## src/rtl/sap_pkg.sv

```systemverilog
// Shared definitions for the SAP-1 style sequencer: opcodes, T-state
// encoding and the control word layout.
package sap_pkg;

    localparam int OP_W_DEF = 4;

    localparam logic [3:0] OP_LDA = 4'b0000;
    localparam logic [3:0] OP_ADD = 4'b0001;
    localparam logic [3:0] OP_SUB = 4'b0010;
    localparam logic [3:0] OP_OUT = 4'b1110;
    localparam logic [3:0] OP_HLT = 4'b1111;

    // T1 is encoded as 0; the halted state reports 7 on the tstate port.
    typedef enum logic [2:0] {
        T1 = 3'd0, T2 = 3'd1, T3 = 3'd2, T4 = 3'd3,
        T5 = 3'd4, T6 = 3'd5, T7 = 3'd6, T8 = 3'd7
    } tstate_e;

    localparam logic [2:0] TSTATE_HALT = 3'd7;

    // One bit per strobe, MSB first in the order the bus datapath lists them.
    typedef struct packed {
        logic pc_inc;
        logic pc_oe;
        logic mar_load;
        logic ram_oe;
        logic ir_load;
        logic ir_oe;
        logic acc_load;
        logic acc_oe;
        logic alu_sub;
        logic alu_oe;
        logic breg_load;
        logic out_load;
    } ctrl_word_t;

endpackage

```

## src/rtl/sap_ctrl_decode.sv

```systemverilog
// Combinational control-word decode from (T-state, opcode). No gating here;
// the sequencer masks the word when frozen, halted or in reset.
module sap_ctrl_decode
    import sap_pkg::*;
#(
    parameter int OP_W = 4
) (
    input  tstate_e           tstate,
    input  logic [OP_W-1:0]   opcode,
    output ctrl_word_t        ctrl
);

    localparam logic [OP_W-1:0] LDA = OP_W'(OP_LDA);
    localparam logic [OP_W-1:0] ADD = OP_W'(OP_ADD);
    localparam logic [OP_W-1:0] SUB = OP_W'(OP_SUB);
    localparam logic [OP_W-1:0] OUT = OP_W'(OP_OUT);

    logic is_arith;
    assign is_arith = (opcode == ADD) || (opcode == SUB);

    // Fetch is opcode independent; execute states pick strobes by opcode.
    always_comb begin
        ctrl = '0;
        case (tstate)
            T1: begin
                ctrl.pc_oe    = 1'b1;
                ctrl.mar_load = 1'b1;
            end
            T2: ctrl.pc_inc = 1'b1;
            T3: begin
                ctrl.ram_oe  = 1'b1;
                ctrl.ir_load = 1'b1;
            end
            T4: begin
                if (opcode == LDA || is_arith) begin
                    ctrl.ir_oe    = 1'b1;
                    ctrl.mar_load = 1'b1;
                end else if (opcode == OUT) begin
                    ctrl.acc_oe   = 1'b1;
                    ctrl.out_load = 1'b1;
                end
            end
            T5: begin
                if (opcode == LDA) begin
                    ctrl.ram_oe   = 1'b1;
                    ctrl.acc_load = 1'b1;
                end else if (is_arith) begin
                    ctrl.ram_oe    = 1'b1;
                    ctrl.breg_load = 1'b1;
                    ctrl.alu_sub   = (opcode == SUB);
                end
            end
            T6: begin
                if (is_arith) begin
                    ctrl.alu_oe   = 1'b1;
                    ctrl.acc_load = 1'b1;
                    ctrl.alu_sub  = (opcode == SUB);
                end
            end
            default: ctrl = '0;
        endcase
    end

endmodule

```

## src/rtl/sap_sequencer.sv

```systemverilog
// T-state sequencer for the 8-bit bus computer. Holds the T counter and the
// HALT flag; strobes come from sap_ctrl_decode and are masked unless the
// machine advances this cycle. Build option SAP_SEQ_EARLY_RET_EN returns to
// T1 right after the last active T-state of each opcode.
module sap_sequencer
    import sap_pkg::*;
#(
    parameter int T_STATES = 6,
    parameter int OP_W     = 4
) (
    input  logic            CLK,
    input  logic            RESET,
    input  logic            run,
    input  logic            step,
    input  logic [OP_W-1:0] opcode,
    output logic            pc_inc,
    output logic            pc_oe,
    output logic            mar_load,
    output logic            ram_oe,
    output logic            ir_load,
    output logic            ir_oe,
    output logic            acc_load,
    output logic            acc_oe,
    output logic            alu_sub,
    output logic            alu_oe,
    output logic            breg_load,
    output logic            out_load,
    output logic [2:0]      tstate,
    output logic            halted
);

    localparam logic [OP_W-1:0] HLT = OP_W'(OP_HLT);

    tstate_e    tstate_q, tstate_d;
    logic       halted_q, halted_d;
    tstate_e    ret_t;
    logic       adv;
    ctrl_word_t ctrl_dec, ctrl;

    assign adv = run | step;

`ifdef SAP_SEQ_EARLY_RET_EN
    localparam logic [OP_W-1:0] LDA = OP_W'(OP_LDA);
    localparam logic [OP_W-1:0] ADD = OP_W'(OP_ADD);
    localparam logic [OP_W-1:0] SUB = OP_W'(OP_SUB);
    localparam logic [OP_W-1:0] OUT = OP_W'(OP_OUT);

    // Last active T-state per opcode; NOP-class opcodes end with the fetch.
    always_comb begin
        if (opcode == ADD || opcode == SUB)      ret_t = T6;
        else if (opcode == LDA)                  ret_t = T5;
        else if (opcode == OUT || opcode == HLT) ret_t = T4;
        else                                     ret_t = T3;
    end
`else
    assign ret_t = tstate_e'(T_STATES - 1);
`endif

    // Next-state: advance on run/step, wrap after the return state, HLT latches.
    always_comb begin
        tstate_d = tstate_q;
        halted_d = halted_q;
        if (!halted_q && adv) begin
            if (tstate_q == T4 && opcode == HLT)
                halted_d = 1'b1;
            else if (tstate_q >= ret_t)
                tstate_d = T1;
            else
                tstate_d = tstate_e'(tstate_q + 3'd1);
        end
    end

    // State registers with synchronous reset back to T1 fetch.
    always_ff @(posedge CLK) begin
        if (RESET) begin
            tstate_q <= T1;
            halted_q <= 1'b0;
        end else begin
            tstate_q <= tstate_d;
            halted_q <= halted_d;
        end
    end

    sap_ctrl_decode #(.OP_W(OP_W)) u_decode (
        .tstate (tstate_q),
        .opcode (opcode),
        .ctrl   (ctrl_dec)
    );

    // Strobes only fire in a cycle that actually advances the machine.
    assign ctrl = (adv && !RESET && !halted_q) ? ctrl_dec : '0;

    assign pc_inc    = ctrl.pc_inc;
    assign pc_oe     = ctrl.pc_oe;
    assign mar_load  = ctrl.mar_load;
    assign ram_oe    = ctrl.ram_oe;
    assign ir_load   = ctrl.ir_load;
    assign ir_oe     = ctrl.ir_oe;
    assign acc_load  = ctrl.acc_load;
    assign acc_oe    = ctrl.acc_oe;
    assign alu_sub   = ctrl.alu_sub;
    assign alu_oe    = ctrl.alu_oe;
    assign breg_load = ctrl.breg_load;
    assign out_load  = ctrl.out_load;

    assign tstate = RESET    ? 3'd0        :
                    halted_q ? TSTATE_HALT : 3'(tstate_q);
    assign halted = halted_q & ~RESET;

endmodule

```

## config.mk

```make
export PLATFORM = ihp-sg13g2
export DESIGN_NAME = sap_sequencer
export DESIGN_NICKNAME = d
export VERILOG_FILES = /design/src/rtl/sap_pkg.sv /design/src/rtl/sap_ctrl_decode.sv /design/src/rtl/sap_sequencer.sv
export SDC_FILE = /design/constraint.sdc
export NUM_CORES = 1
export LEC_CHECK = 0
export BUFFER_PORTS_ARGS = -buffer_cell sg13g2_buf_2
export CORE_AREA = 24 24 87 90
export DETAILED_ROUTE_END_ITERATION = 10
export DIE_AREA = 0 0 111 114
export PLACE_DENSITY = 0.43
export SYNTH_ARGS = -nofsm -noshare
export SYNTH_HDL_FRONTEND = slang
export SYNTH_SLANG_ARGS = --single-unit
```

## constraint.sdc

```tcl
create_clock -name CLK -period 1.6 [get_ports CLK]
set_clock_uncertainty 0.1 [all_clocks]
set_input_delay 0.16 -clock CLK [delete_from_list [all_inputs] [get_ports CLK]]
set_output_delay 0.16 -clock CLK [all_outputs]
set_load 0.02 [all_outputs]
```

==> flow_summary.yaml, run 1 <==
layout:
  seq_area_um2: 196
  diodes: 0
  nNetsFinal: 106
  fillerInstances: 285
  multi_input_area_um2: 568
  utilization: 0.278
  drive_gt1_frac: 0.302
  syn2layout_area_growth_pct: 28.4
sta:
  fmax_mhz: 766
  drv_fanout: 0
  rsz0062_at_grt: "false"
  tns_ns: 0
  slew_violations: 0
  hold_slack_ns: 0.228
  setup_viol: 0
  report.final.hold_viol_count: 0
  min_period_ns: 1.31
  fin_crit_sh: 0.816
  worst_slew_pin_slew_ns: 0.251
  max_slew_margin: 0.900
  setup_ws_ns: 0.294
synth:
  yosysWarnings: 1
  synth_area_leaders: "dfrbpq_1 24%, nor2_1 11%, a21oi_1 7.7%"
  synth_top_area_share: 0.238
  yosysSeqAreaShare: 0.238
  synth-compound-area-share: 0.115
  yosysTopAreaCell: "dfrbpq_1"
  synth-xor-area-share: 0.0352
  synth_cells: 68
  synth_ff_type: "dfrbpq_1"
  netlist-cell-type-count: 28
  synth_seq_cells: 4
  synth_mux_area_frac: 0.0220
  synth-simple-area-share: 0.518
  synth_comb_area_leader: "simple AND/OR/NAND/NOR gates"
  netlist_area_um2: 824
  synth.most_common_cell: "nor2_1"
  synth_common_cells: "13 x nor2_1, 7 x a21oi_1, 7 x nor3_1"
  syn-mean-instance-area_um2: 12.1
pwr:
  p_int_w: 0.000214
  p_per_area_nw_per_um2: 277
  pwr-share-seq: 0.518
  irDropWorstVdd_mv: 1.85
  pwr-share-comb: 0.272
  switchingPower_w: 0.0000789
  p_sw_frac: 0.269
  p_leak_nw: 171
  clkPwrFrac: 0.209
place:
  hpwlAfterDp_mm: 1.98
  portBuffers: 23
  gp_congestion: 0.537
  pre_cts_ws_ns: 0.427
detailed_routing:
  wl_per_cell_um: 25.0
  metal2Wirelength_mm: 1.22
  drtIter0Drc: 64
  vias: 545
  drc_errors: 0
  ant_nets: 0
  wl_metal3_mm: 1.18
  metal4_length_um: 2
  viasPerCell: 5.68
  dr.pass1.iters: 3
  drt-total-wl_mm: 2.40
grt:
  grt_start_max_net_pins: 9
  grt_first_pass_wirelength_mm: 3.87
  grt_pass1_vias: 588
  grt_overflow: 0
  grtUsageTotal: 0.0291
  antenna_found_initial: 0
setup_path:
  cpLargestDelayFamily: "simple AND/OR/NAND/NOR gates"
  crit_chain: "nor3_1, nand2_1, nor3_1, buf_2"
  end_kind: "output pin"
  cp-startpoint: "halted_q"
  arrival_ns: 1.05
  criticalPathCategory: "reg -> out"
  cp_common_cell: "nor3_1"
  crit_slowest_cell: "nor3_1"
  cp-start-kind: "register"
  reg2reg_from: "tstate_q[0]"
  reg2reg_setup_slack_ns: 0.53
  max_stage_delay_ns: 0.26
  ff2ff_path_depth: 4
  crit_required_ns: 1.34
  critPathMaxFanout: 8
  r2r-end: "tstate_q[1]"
  worst-path-buf-inv: 1
outcome:
  status: "finished clean"
floorplan:
  fp.dieW_um: 111
  start_util: 0.217
  die_area_um2: 12700
  core_um2: 3800
  die_y_um: 114
  num_rows: 16
  num_tap_cells: 0
  boundaryPins: 24
clock_tree:
  insertion_delay_ns: 0.14
  clockBufferDepth: 2
  root_buffer: "buf_2"
  cts_made_buffers: 3
  postCtsResizedCells: 0
  htree_levels: 1
  cts_tree: "done"
  clk_pin_slew_ns: 0.03
  cts.sink_count: 4
  postCtsSetupBuffers: 0
  cts_hold_buf: 0
min_path:
  hp-class: "in -> reg"
  holdCritStartpoint: "RESET"
  holdPathStages: 3
  whs_endpoint: "halted_q"
flow_run:
  drv_cap: 0
[layout make-up]
class | count | area share
clock buffer | 3 | 0.0257
multi-input combinational | 58 | 0.537
sequential | 4 | 0.185
tie | 4 | 0.0274
timing repair buffer | 27 | 0.225
[cell families after synthesis]
group,after synthesis
AND/OR/NAND/NOR,45
AO/OA/AOI/OAI,10
buffers and inverters,5
flip-flops,4
XOR/XNOR,2
multiplexers,1
other,1
[layout by cell type (no fill, tap or decap), types with 2 or more instances in the layout]
master,n
nor3_1,7
nand2_1,3
nand4_1,2
o21ai_1,2
nand3_1,3
dfrbpq_1,4
and2_1,3
buf_1,4
tiehi,4
nor2b_1,3
nor2_1,13
nand2b_1,2
buf_2,26
a21oi_1,7
[power by group through the flow]
| stage | logic (W) | registers (W) | clock network (W) |
|---|---|---|---|
| after floorplan | 0.0000587 | 0.000148 | 0 |
| after global placement | 0.0000801 | 0.000154 | 0 |
| after detailed placement | 0.0000801 | 0.000153 | 0 |
| after CTS | 0.0000806 | 0.000152 | 0.0000649 |
| after global routing | 0.0000901 | 0.000153 | 0.0000718 |
| final | 0.0000797 | 0.000152 | 0.0000613 |
[worst max-delay path by stage]
| stage | end | depth (start not counted) |
|---|---|---|
| 2_1_floorplan | out_load | 5 |
| 3_3_place_gp | acc_oe | 6 |
| 3_5_place_dp | out_load | 6 |
| 4_1_cts | out_load | 4 |
| 5_1_grt | out_load | 4 |
| 6_report | out_load | 4 |
[state kept, by name, summed over array words and instances (netlist names)]
name      flops
halted_q      1
tstate_q      3
[per-stage QoR]
stage                     total power, W  cell area, µm²  instances
after global placement          0.000234            1030         93
after detailed placement        0.000233            1030         93
final                           0.000293            1060         96
after CTS                       0.000298            1060         96
after global routing            0.000315            1060         96
after floorplan                 0.000206             846         71
[metal layers]
| layer | vias up | track usage | part of all wire |
|---|---|---|---|
| Metal1 | 291 | - | - |
| Metal2 | 252 | 0.0694 | 0.51 |
| Metal3 | 2 | 0.0494 | 0.49 |
| Metal4 | 0 | 0 | 0.00083 |
| Metal5 | - | 0 | 0 |
[worst min-delay path: stages]
cell,delay (ns)
buf_2,0.08
nor3_1,0.08
a21o_1,0.12
Power figures use the tool's default switching activity.
==> run 2: changes to the inputs <==
Settings changed: PLACE_DENSITY 0.43 to 0.44.
Clock period 1.6 ns to 1.1 ns, I/O delays scaled along.
==> flow_summary.yaml, run 2 (synthesis gave the netlist of run 1 again) <==
layout:
  largestRegisters: "tstate_q x3, halted_q x1"
  largest_reg_flops: 3
  regMostFlops: "tstate_q"
  nNetsFinal: 118
  final_cell_mix: "26 x buf_2, 12 x buf_1, 11 x nor2_1"
  syn2layout_area_growth_pct: 52.9
  multi_input_area_um2: 631
  stdcell_count: 108
  diodes: 0
  drive_gt1_frac: 0.417
  post-route-cell-area_um2: 1260
  fillerInstances: 280
  final_common_cell: "buf_2"
  seq_area_um2: 200
setup_path:
  reg2reg_setup_slack_ns: 0.05
  ff2ff_path_depth: 6
  cp-startpoint: "halted_q"
  crit_end: "ir_oe"
  crit_slowest_cell: "dfrbpq_2"
  r2r-end: "tstate_q[1]"
  crit_cells: 4
  crit_required_ns: 0.89
  cpLargestDelayFamily: "simple AND/OR/NAND/NOR gates"
  end_kind: "output pin"
  crit_chain: "nor3_1, buf_1, and4_1, buf_2"
  cp-start-kind: "register"
  reg2reg_from: "tstate_q[1]"
  arrival_ns: 0.92
  worst-path-buf-inv: 2
  critPathMaxFanout: 8
  max_stage_delay_ns: 0.22
  criticalPathCategory: "reg -> out"
place:
  gp_congestion: 0.522
  hpwlAfterDp_mm: 2.06
  dpl_cell_area_um2: 1080
  portBuffers: 23
  place_inst: 98
  pre_cts_ws_ns: 0.0737
detailed_routing:
  drt-total-wl_mm: 2.47
  vias: 593
  ant_nets: 0
  wl_per_cell_um: 22.9
  drc_errors: 0
  metal4_length_um: 39
  metal2Wirelength_mm: 1.22
  top_layer: "Metal4"
  drtIter0Drc: 21
  viasPerCell: 5.49
  wl_metal3_mm: 1.21
  dr.pass1.iters: 4
outcome:
  violations: "setup timing"
  status: "complete, but fails checks"
sta:
  min_period_ns: 1.13
  fin_crit_sh: 1.03
  report.final.hold_viol_count: 0
  rsz0062_at_grt: "true"
  worst_slew_pin_slew_ns: 0.184
  setup_viol: 1
  setup_ws_ns: -0.0278
  tns_ns: -0.0278
  max_slew_margin: 0.927
  fmax_mhz: 887
  drv_fanout: 0
  slew_violations: 0
clock_tree:
  cts_tree: "done"
  root_buffer: "buf_2"
  htree_levels: 1
  clk_pin_slew_ns: 0.03
  cts_made_buffers: 3
  cts.sink_count: 4
  insertion_delay_ns: 0.14
  clockBufferDepth: 2
floorplan:
  die_area_um2: 12700
  die_y_um: 114
  boundaryPins: 24
  num_tap_cells: 0
  start_util: 0.217
  core_um2: 3800
  num_rows: 16
  fp.dieW_um: 111
grt:
  antenna_found_initial: 0
  grt_overflow: 0
  grt_pass1_vias: 580
  grtUsageTotal: 0.0286
  grt_start_max_net_pins: 9
  grt_first_pass_wirelength_mm: 3.80
flow_run:
  drv_cap: 0
min_path:
  holdCritStartpoint: "RESET"
  holdPathStages: 2
  hp-class: "in -> reg"
pwr:
  p_leak_nw: 161
  total_power_w: 0.000470
  p_per_area_nw_per_um2: 373
  irDropWorstVdd_mv: 2.34
[run 2: changes by cell type in the layout (fill, tap and decap cells not counted), sizes merged]
cell  change
buf      +12
[run 2: worst min path at each step]
stage | to
finish | tstate_q[1]
global route | tstate_q[1]
CTS | tstate_q[1]
detailed placement | tstate_q[1]
global placement | tstate_q[1]
floorplan | tstate_q[0]
[run 2: area by class of cell]
class / count / area share
multi-input cells: 58 / 0.501
clock buffers: 3 / 0.0216
flip-flops and latches: 4 / 0.159
tie cells: 4 / 0.0231
repair buffers: 39 / 0.295
[run 2: metal layers]
metal | global-route usage | vias to the layer above
Metal1 | - | 317
Metal2 | 0.0737 | 267
Metal3 | 0.0446 | 9
Metal4 | 0 | 0
Metal5 | 0 | -
[run 2: what timing repair did]
action / CTS / global route
endpoints found under the setup margin: 10 / 14
hold buffers: 0 / 0
pin swaps: 2 / 6
gates resized for setup: 5 / 11
setup buffers: 4 / 4
[run 2: worst reg2reg max path, stage by stage (launching register included)]
cell and delay, ns:
dfrbpq_2 0.22, buf_1 0.08, and3_1 0.12, and4_2 0.20, buf_1 0.08, o21ai_1 0.06, a21oi_1 0.06
[run 2: through the flow]
stage / hold slack, ns / utilization
floorplan: 0.165 / -
global placement: 0.202 / 0.284
detailed placement: 0.194 / 0.284
finish: 0.0432 / 0.331
global route: 0.0433 / 0.331
CTS: 0.0433 / 0.305
[run 2: report_power, final]
group / internal [W] / switching (W) / total (W)
registers: 0.000210 / 0.00000652 / 0.000216
clock network: 0.0000532 / 0.0000393 / 0.0000926
logic: 0.0000764 / 0.0000848 / 0.000161
==> run 3: changes to the inputs <==
Settings changed: BUFFER_PORTS_ARGS -buffer_cell sg13g2_buf_2 to unset, DONT_BUFFER_PORTS set to 1, PLACE_DENSITY 0.44 to 0.36.
==> flow_summary.yaml, run 3 (synthesis gave the netlist of run 1 again) <==
place:
  dpl_cell_area_um2: 953
  gp_congestion: 0.491
  hpwlAfterDp_mm: 1.88
  portBuffers: 0
  place_inst: 83
layout:
  largest_reg_flops: 3
  final_common_cell: "buf_2"
  diodes: 0
  post-route-cell-area_um2: 1100
  utilization: 0.289
  largestRegisters: "tstate_q x3, halted_q x1"
  nNetsFinal: 101
  drive_gt1_frac: 0.330
  stdcell_count: 91
  final_cell_mix: "12 x buf_2, 10 x nor2_1, 8 x buf_1"
  syn2layout_area_growth_pct: 33.3
  regMostFlops: "tstate_q"
floorplan:
  start_util: 0.217
  num_tap_cells: 0
  die_area_um2: 12700
  num_rows: 16
  boundaryPins: 24
  fp.dieW_um: 111
  core_um2: 3800
  die_y_um: 114
setup_path:
  r2r-end: "tstate_q[0]"
  end_kind: "output pin"
  reg2reg_from: "tstate_q[1]"
  arrival_ns: 0.86
  ff2ff_path_depth: 5
  reg2reg_setup_slack_ns: 0.09
  cp-start-kind: "register"
  critPathMaxFanout: 4
  criticalPathCategory: "reg -> out"
  crit_required_ns: 0.89
clock_tree:
  clockBufferDepth: 2
  clk_pin_slew_ns: 0.03
  cts_made_buffers: 3
  insertion_delay_ns: 0.14
  cts_tree: "done"
  root_buffer: "buf_2"
  cts.sink_count: 4
  htree_levels: 1
sta:
  rsz0062_at_grt: "true"
  min_period_ns: 1.07
  max_slew_margin: 0.915
  slew_violations: 0
  report.final.hold_viol_count: 0
  fin_crit_sh: 0.976
  drv_fanout: 0
  setup_viol: 0
  fmax_mhz: 932
  worst_slew_pin_slew_ns: 0.212
pwr:
  p_per_area_nw_per_um2: 396
  irDropWorstVdd_mv: 4.01
  p_leak_nw: 168
min_path:
  whs_endpoint: "halted_q"
  holdPathStages: 2
  hp-class: "in -> reg"
  holdCritStartpoint: "RESET"
detailed_routing:
  metal4_length_um: 0
  drt-total-wl_mm: 2.36
  vias: 512
  drc_errors: 0
  wl_per_cell_um: 25.9
  ant_nets: 0
  viasPerCell: 5.63
  dr.pass1.iters: 3
  metal2Wirelength_mm: 1.28
  drtIter0Drc: 62
  wl_metal3_mm: 1.08
grt:
  grtUsageTotal: 0.0279
  grt_first_pass_wirelength_mm: 3.82
  grt_overflow: 0
  antenna_found_initial: 0
  grt_pass1_vias: 544
  grt_start_max_net_pins: 9
flow_run:
  drv_cap: 0
outcome:
  status: "finished clean"
-- run 3: how the worst max path moves through the flow --
stage	startpoint	endpoint	slack (ns)	depth (start not counted)
detailed placement	tstate_q[1]	tstate_q[1]	0.08	4
CTS	tstate_q[0]	breg_load	0.004	5
floorplan	halted_q	out_load	0.07	4
global route	tstate_q[1]	acc_load	-0.05	4
global placement	tstate_q[1]	tstate_q[1]	0.08	4
finish	tstate_q[1]	acc_load	0.03	4
-- run 3: per-stage QoR --
step	total power, W	setup slack [ns]	hold WS (ns)	setup TNS, ns
after global routing	0.000467	-0.0539	0.0196	-0.199
final	0.000435	0.0265	0.0159	0
after floorplan	0.000300	0.0668	0.165	0
after detailed placement	0.000325	0.0814	0.0733	0
after CTS	0.000427	0.00414	0.0125	0
after global placement	0.000325	0.0789	0.0731	0
-- run 3: per-layer routing --
metal,GRT usage,share of wire
Metal4,0,0
Metal3,0.0440,0.46
Metal5,0,0
Metal2,0.0713,0.54
-- run 3: layout make-up --
| class | count | area (µm²) |
|---|---|---|
| Fill cell | 292 | 2710 |
| Tie cell | 4 | 29.0 |
| Multi-Input combinational cell | 58 | 619 |
| Sequential cell | 4 | 200 |
| Timing Repair Buffer | 22 | 223 |
| Clock buffer | 3 | 27.2 |
-- run 3: timing repair --
item	CTS	global route
setup endpoints to repair	12	13
setup buffers	4	0
endpoints found under the hold margin	3	0
pin swaps	2	5
hold buffers	1	0
resized for setup	4	14
-- run 3: report_power, final --
part	internal [W]	switching (W)
logic	0.0000567	0.0000727
registers	0.000210	0.00000597
clock network	0.0000531	0.0000362
-- run 3: worst max-delay path, stage by stage, from the launching register on --
cell,delay [ns]
dfrbpq_2,0.20
nor4_2,0.15
nand3_1,0.15
a21oi_1,0.10
buf_2,0.12
